## src/rtl/cl_div_pkg.sv

```systemverilog
// Shared types and constants for the dual-mode (integer / carry-less) divider.
package cl_div_pkg;

    typedef enum logic [1:0] {
        IDLE,
        RUN,
        ZERO,
        FIN
    } state_t;

    localparam logic MODE_INT = 1'b1;
    localparam logic MODE_CL  = 1'b0;

    localparam int DEFAULT_WIDTH = 32;

endpackage

```

## src/rtl/cl_divider_msb_index.sv

```systemverilog
// Priority encoder: index of the highest set bit, 0 when the input is 0.
module msb_index #(
    parameter int WIDTH = 32,
    parameter int IDX_W = $clog2(WIDTH)
) (
    input  logic [WIDTH-1:0] value,
    output logic [IDX_W-1:0] index
);

    // NOTE: every always_comb output gets a default before any conditional
    // assignment, so no path leaves it unassigned and no latch is inferred.
    always_comb begin
        index = '0;
        for (int i = 0; i < WIDTH; i++) begin
            if (value[i]) index = IDX_W'(i);
        end
    end

endmodule

```

## src/rtl/cl_divider.sv

```systemverilog
// Iterative divider, one quotient bit per clock: restoring integer division
// (carry_option=1) or GF(2)[x] polynomial division (carry_option=0).
module cl_divider
    import cl_div_pkg::*;
#(
    parameter int WIDTH = DEFAULT_WIDTH
) (
    input  logic             clk,
    input  logic             resetn,
    input  logic             start,
    input  logic             carry_option,
    input  logic [WIDTH-1:0] a,
    input  logic [WIDTH-1:0] b,
    output logic             busy,
    output logic             done,
    output logic [WIDTH-1:0] quotient,
    output logic [WIDTH-1:0] remainder,
    output logic             div_by_zero
);

    localparam int CNT_W = $clog2(WIDTH);

    state_t state, state_next;

    logic [WIDTH-1:0] a_lat;
    logic [WIDTH-1:0] b_lat;
    logic             mode_lat;
    logic [CNT_W-1:0] deg_b;
    logic [CNT_W-1:0] deg_b_in;
    logic [CNT_W-1:0] cnt;
    logic [WIDTH:0]   r;
    logic [WIDTH-1:0] q;

    logic             accept;
    logic             a_bit;
    logic             take;
    logic [WIDTH:0]   rs;
    logic [WIDTH:0]   diff;
    logic [WIDTH:0]   r_step;

    msb_index #(
        .WIDTH (WIDTH),
        .IDX_W (CNT_W)
    ) u_msb_index (
        .value (b),
        .index (deg_b_in)
    );

    // NOTE: sequential state uses non-blocking assignments so every register
    // samples its pre-edge value regardless of statement order.
    always_ff @(posedge clk) begin
        if (!resetn) state <= IDLE;
        else         state <= state_next;
    end

    always_comb begin
        state_next = state;
        accept     = 1'b0;
        case (state)
            IDLE: begin
                if (start) begin
                    accept     = 1'b1;
                    state_next = (b == '0) ? ZERO : RUN;
                end
            end
            RUN:     if (cnt == '0) state_next = FIN;
            ZERO:    state_next = FIN;
            FIN:     state_next = IDLE;
            default: state_next = IDLE;
        endcase
    end

    // One division step: shift in the next dividend bit, then conditionally
    // subtract (integer) or XOR (polynomial) the divisor.
    always_comb begin
        a_bit = a_lat[cnt];
        rs    = (r << 1) | {{WIDTH{1'b0}}, a_bit};
        diff  = rs - {1'b0, b_lat};
        if (mode_lat == MODE_INT) begin
            take   = (rs >= {1'b0, b_lat});
            r_step = take ? diff : rs;
        end else begin
            take   = rs[deg_b];
            r_step = take ? (rs ^ {1'b0, b_lat}) : rs;
        end
    end

    always_ff @(posedge clk) begin
        if (!resetn) begin
            a_lat       <= '0;
            b_lat       <= '0;
            mode_lat    <= MODE_INT;
            deg_b       <= '0;
            cnt         <= '0;
            r           <= '0;
            q           <= '0;
            busy        <= 1'b0;
            done        <= 1'b0;
            quotient    <= '0;
            remainder   <= '0;
            div_by_zero <= 1'b0;
        end else begin
            done <= 1'b0;
            case (state)
                IDLE: begin
                    if (accept) begin
                        a_lat       <= a;
                        b_lat       <= b;
                        mode_lat    <= carry_option;
                        deg_b       <= deg_b_in;
                        cnt         <= CNT_W'(WIDTH - 1);
                        r           <= '0;
                        q           <= '0;
                        busy        <= 1'b1;
                        div_by_zero <= 1'b0;
                    end
                end
                RUN: begin
                    r      <= r_step;
                    q[cnt] <= take;
                    if (cnt != '0) cnt <= cnt - CNT_W'(1);
                end
                ZERO: begin
                    q <= '1;
                    r <= {1'b0, a_lat};
                end
                FIN: begin
                    done        <= 1'b1;
                    busy        <= 1'b0;
                    quotient    <= q;
                    remainder   <= r[WIDTH-1:0];
                    div_by_zero <= (b_lat == '0);
                end
                default: ;
            endcase
        end
    end

endmodule

```

## config.mk

```make
export PLATFORM = asap7
export DESIGN_NAME = cl_divider
export DESIGN_NICKNAME = d
export VERILOG_FILES = /design/src/rtl/cl_div_pkg.sv /design/src/rtl/cl_divider_msb_index.sv /design/src/rtl/cl_divider.sv
export SDC_FILE = /design/constraint.sdc
export NUM_CORES = 1
export LEC_CHECK = 0
export BUFFER_PORTS_ARGS = -buffer_cell BUFx3_ASAP7_75t_R
export CORE_UTILIZATION = 56
export CORNER = BC
export CTS_CLUSTER_SIZE = 24
export DETAILED_ROUTE_END_ITERATION = 6
export PLACE_DENSITY = 0.88
export SLEW_MARGIN = 20
export SYNTH_ARGS = -nofsm -noshare
export SYNTH_HDL_FRONTEND = slang
export SYNTH_HIERARCHICAL = 1
export SYNTH_MINIMUM_KEEP_SIZE = 0
export SYNTH_SLANG_ARGS = --single-unit
```

## constraint.sdc

```tcl
# times in ps, capacitances in fF
create_clock -name clk -period 650 [get_ports clk]
set_clock_uncertainty 10 [all_clocks]
set_input_delay 65 -clock clk [delete_from_list [all_inputs] [get_ports clk]]
set_output_delay 65 -clock clk [all_outputs]
set_load 2 [all_outputs]
```

; Word level (Yosys, flattened, before mapping)
; Index checks and enable logic that the tools add are counted.
; Widths: inputs -> output; s select.
[totals]
register_bits = 208
inputBits = 68
out_inout_bits = 67
elab_cells = 102
[op_classes]
add_sub_neg = 2
n_lt_le_gt_ge = 4
eq_ne = 7
n_mux = 60
bitwise = 2
n_reduce_logical = 14
[ops]
columns = cell, count
row1 = $pmux 32 s3, 2
row2 = $mux 32, 5
row3 = $mux 5, 18
row4 = $logic_not 32->1, 2
row5 = $ge 33x32->1, 1
row6 = $or 33x1->33, 1
row7 = $bwmux 32, 1
row8 = $mux 4, 8
row9 = $sub 32x32->32, 1
row10 = $xor 32x32->32, 1
row11 = $mux 3, 4
row12 = $bmux 1 s5, 2
row13 = $mux 1, 10
row14 = $mux 2, 5
row15 = $pmux 5 s2, 1
row16 = $ne 2x2->1 const B, 4
row17 = $pmux 2 s4, 1
row18 = $reduce_and 2->1, 4
row19 = $lt 5x7->1 const B, 1
row20 = $lt 5x6->1 const B, 1
row21 = $demux 1 s5, 1
row22 = $ge 5x1->1 const B, 1
row23 = $logic_not 5->1, 1
row24 = $reduce_bool 5->1, 1
row25 = other kinds (9), 12

; Depth between registers and ports, before layout
[logic_depth]
depth_word = 31
mapped_depth = 20
depth_no_buf = 18

; Cells and area by module
; Netlist, hierarchy kept.
[modules_own_cells]
columns = module, n_inst, cells_each, area_each_um2, seq_area_each_um2
row1 = cl_divider, 1, 1521, 189.248, 60.653
row2 = msb_index, 1, 70, 5.759, 0.000

; Worst setup path after synthesis
; OpenSTA, ideal clock, no wires.
[synth_timing]
kind = register to register
start = reg cnt[1]
end = reg r[28]
setup_time_ps = 7.6
t_arrival_ps = 428.7
required_time_ps = 632.4
path_slack_ps = 203.7
path_stages_with_launch = 21
path_buffers = 2
period_less_slack_ps = 446.3
cell_sequence = DFFHQNx1 BUFx6f OR2x2 BUFx6f OAI21x1 OA33x2 AOI211x1 AOI22x1 FAx1 MAJx2 AOI21x1 OA21x2 AOI21x1 OA21x2 OAI21x1 AO21x1 AOI221x1 OA31x2 OA22x2 XNOR2x1 AO22x2
[synth_via]
elab_chain_len = 8
word_cells_on_any_way = 11
classes_between = 1 x add/sub / 1 x order compare / 8 x mux / 1 x bitwise
[synth_lines]
columns = item, line
row1 = "start, declared", cl_divider.sv:30  ; logic [CNT_W-1:0] cnt;
row2 = "start signal, assigned", cl_divider.sv:111  ; cnt <= CNT_W'(WIDTH - 1);
row3 = "start signal, assigned", cl_divider.sv:121  ; if (cnt != '0) cnt <= cnt - CNT_W'(1);
row4 = $bmux 1 s5 *, cl_divider.sv:76  ; a_bit = a_lat[cnt];
row5 = $mux 1 (implied by the code) *, cl_divider.sv:76
row6 = $or 33x1->33 *, cl_divider.sv:77  ; rs = (r << 1) | {{WIDTH{1'b0}}, a_bit};
row7 = branches (longest 3 deep; another with $sub 32x32->32), n/a
row8 = $mux 32 *, cl_divider.sv:79  ; if (mode_lat == MODE_INT) begin
row9 = $pmux 32 s3 *, cl_divider.sv:104  ; case (state)
row10 = "end signal, assigned", cl_divider.sv:119  ; r <= r_step;
row11 = "end signal, assigned", cl_divider.sv:125  ; r <= {1'b0, a_lat};
row12 = "end, declared", cl_divider.sv:31  ; logic [WIDTH:0] r;
; Mark *: on every way between the ends. The select of a mux whose other input is x is not followed.
; A chain may end at the register's enable or synchronous reset.

; Worst setup path after layout
; Same ends and word-level chain as after synthesis.

==> results.yml <==
pwr:
  p_leak_nw: 144
  vdd_ir_drop_max_mv: 5.04
  pwr_density_cell_nw_per_um2: 10500
sta:
  slew_headroom: 0.0389
  fmax_ghz: 1.86
  layout_min_cycle_time_ps: 537
  setup_viol: 0
  setup_ws_ps: 113
  hold_viol: 0
  rsz0062_at_grt: "no"
  period_share: 0.826
  finalSetupTns_ps: 0
  slew_viol_final: 0
  tightest_slew_ps: 308
yosys:
  syn_nets: 1660
  yosysTopAreaCell: "DFFHQNx1"
  synth-async-reset-ratio: 0
  synth_area_leaders: "DFFHQNx1 31%, OA211x2 13%, NAND2x1 7.5%"
  synth_seq_cells: 208
  ys.warnings.count: 33
  synth_common_cells: "219 x OA211x2, 208 x DFFHQNx1, 191 x INVx1"
  syn-cell-area_um2: 195
  synth_top_area_frac: 0.311
  ys_seq_area_frac: 0.311
  syn_inst: 1591
  synth_flop_cell: "DFFHQNx1"
  synth.distinct_cells: 42
  syn_avg_cell_area_um2: 0.123
  synth_most_common_cell: "OA211x2"
hold_path:
  hold_path_class: "primary input to register"
  min_path_cells: 2
layout:
  nNetsFinal: 1754
  fillers: 1649
  syn2layout_area_growth_pct: 9.14
  drive_above_1_share: 0.448
  num_antenna_cells: 0
  utilization: 0.622
  multi_input_area_um2: 117
  regArea_um2: 60.7
global_routing:
  grt_use_total: 0.131
  grt_pass1_vias: 13900
  grt_max_degree: 130
  grt_pass1_wl_um: 7330
  grt_overflow: 0
routing:
  drt-total-wl_um: 4830
  m2_length_um: 1620
  vias: 15700
  first_pass_iters: 6
  dr.first_iter.drc_count: 448
  m4WireLength_um: 773
  vias_per_cell: 8.55
  ant_nets: 0
  wl_per_cell_um: 2.63
  dr_wl_m3_um: 2250
  post-route-drc-count: 0
critical_path:
  required_ps: 711
  cpLargestDelayFamily: "compound AO/OA/AOI/OAI gates"
  cp_max_fo: 31
  crit_chain: "BUFx3 -> OR2x2 -> OA21x2 -> OA211x2 -> OA31x2 -> AOI22x1 -> FAx1 -> MAJx2 -> AOI21x1 -> OA21x2 -> AOI21x1 -> OA21x2 -> OAI21x1 -> AO21x1 -> AOI221x1 -> OA31x2 -> OA22x2 -> XNOR2x1 -> AO22x2"
  slowest_delay_ps: 47
  reg2regPathDepth: 19
  worstSetupStartpointType: "register"
  slowest_stage: "DFFHQNx1"
  path_class: "register to register"
  crit_path_end_kind: "register"
  cp_data_arrival_time_ps: 598
  cp.depth: 19
  crit_path_frequent_cell: "OA21x2"
  worst-path-buf-inv: 1
placed_design:
  portBuffers: 134
  pre_cts_slack_ps: 124
  hpwl_um: 3410
  gp_congestion: 0.648
run_status:
  status: "finished, final reports clean"
cts:
  ctsHtreeMaxLevel: 1
  postCtsSetupBuffers: 0
  cts_tree: "done"
  root_buffer: "BUFx4"
  cts_made_buffers: 25
  clock_latency_ps: 76
  path_clk_slew_ps: 13
  clockBufferDepth: 3
  cts.sinks: 208
die:
  core_um2: 342
  die_area_um2: 427
  initial_core_util: 0.570
  io-pin-count: 135
  die_x_um: 20.7
  die_h_um: 20.7
  num_rows: 68
job:
  drv_cap: 0
## per-stage QoR
step | area, µm² | power [W] | cells | hold WS, ps
2_1_floorplan | 195 | 0.00167 | 1591 | 35.0
3_3_place_gp | 203 | 0.00177 | 1757 | 36.6
3_5_place_dp | 203 | 0.00178 | 1757 | 37.3
4_1_cts | 212 | 0.00222 | 1834 | 0.311
5_1_grt | 213 | 0.00229 | 1840 | 0.0499
6_report | 213 | 0.00224 | 1840 | 1.75
## placed cells by master (no fill, tap or decap), types with 5 or more instances in the layout
cell type / Yosys / layout
NOR2x1: 21 / 20
BUFx4f: 0 / 5
INVx1: 191 / 191
AO21x1: 72 / 72
AOI211x1: 6 / 6
BUFx12: 0 / 6
XNOR2x2: 52 / 52
AO32x1: 19 / 19
BUFx8: 0 / 22
XOR2x2: 6 / 6
OA22x2: 6 / 6
OAI22x1: 8 / 8
OR4x1: 15 / 15
XNOR2x1: 11 / 11
OA31x2: 6 / 6
AO221x1: 15 / 15
OR2x2: 60 / 60
AO22x2: 8 / 8
AND2x2: 61 / 61
AOI21x1: 47 / 47
MAJx2: 27 / 27
BUFx3: 2 / 141
AND3x1: 35 / 35
AOI221x1: 5 / 5
AND4x1: 11 / 11
OR3x1: 51 / 51
NAND2x1: 168 / 168
OR5x1: 5 / 5
OA21x2: 87 / 87
AND5x1: 5 / 5
OAI21x1: 42 / 42
OA211x2: 219 / 219
DFFHQNx1: 208 / 208
BUFx2: 104 / 41
## path summary, 6_finish.rpt
kind	from	to	slack, ps
worst max-delay path	cnt[1]$_SDFFE_PN0P_	r[28]$_SDFFE_PN0P_	113
worst min-delay path	b[23]	b_lat[23]$_SDFFE_PN0P_	2
worst max register to register	cnt[1]$_SDFFE_PN0P_	r[28]$_SDFFE_PN0P_	113
worst min register to register	r[24]$_SDFFE_PN0P_	r[24]$_SDFFE_PN0P_	38
## final cells by class
class	count	area share
repair buffers	179	0.0736
inverters	192	0.0395
flip-flops and latches	208	0.285
multi-input cells	1079	0.551
clock buffers	42	0.0309
clock inverters	4	0.00137
well taps	136	0.0186
## logic make-up (layout without fill, tap and decap cells)
family | Yosys count | in the layout | share of synthesized area
AOI/OAI and AO/OA | 548 | 548 | 0.325
and+or+nand+nor | 434 | 434 | 0.199
buffers and inverters | 304 | 417 | 0.0880
DFF | 208 | 208 | 0.311
xor gates and xnor gates | 69 | 69 | 0.0576
adders and majority gates | 28 | 28 | 0.0192
## registers in the layout, indices dropped and copies added (netlist names)
register,cells
r,32
q,32
a_lat,32
mode_lat,1
b_lat,32
state,2
busy,1
done,1
remainder,32
quotient,32
deg_b,5
div_by_zero,1
cnt,5
## per-layer routing
metal | global-route usage | part of all wire | vias up
M1 | - | - | 5744
M2 | 0.311 | 0.34 | 8326
M3 | 0.254 | 0.47 | 1478
M4 | 0.0408 | 0.16 | 188
M5 | 0.0344 | 0.038 | 2
M6 | 0 | 0 | 0
M7 | 0 | 0 | -
## power by group
group	leakage (nW)	total (W)	internal (W)	switching (W)
Sequential	33.8	0.000668	0.000580	0.0000879
Combinational	105	0.00113	0.000590	0.000540
Clock	5.84	0.000445	0.000259	0.000186
## repair_timing
action | 4_1_cts | 5_1_grt
gates resized for setup | 0 | 0
endpoints found under the setup margin | 0 | 0
endpoints found under the hold margin | 31 | 4
hold buffers | 31 | 4
No activity file was read; power rests on OpenSTA's default activity.
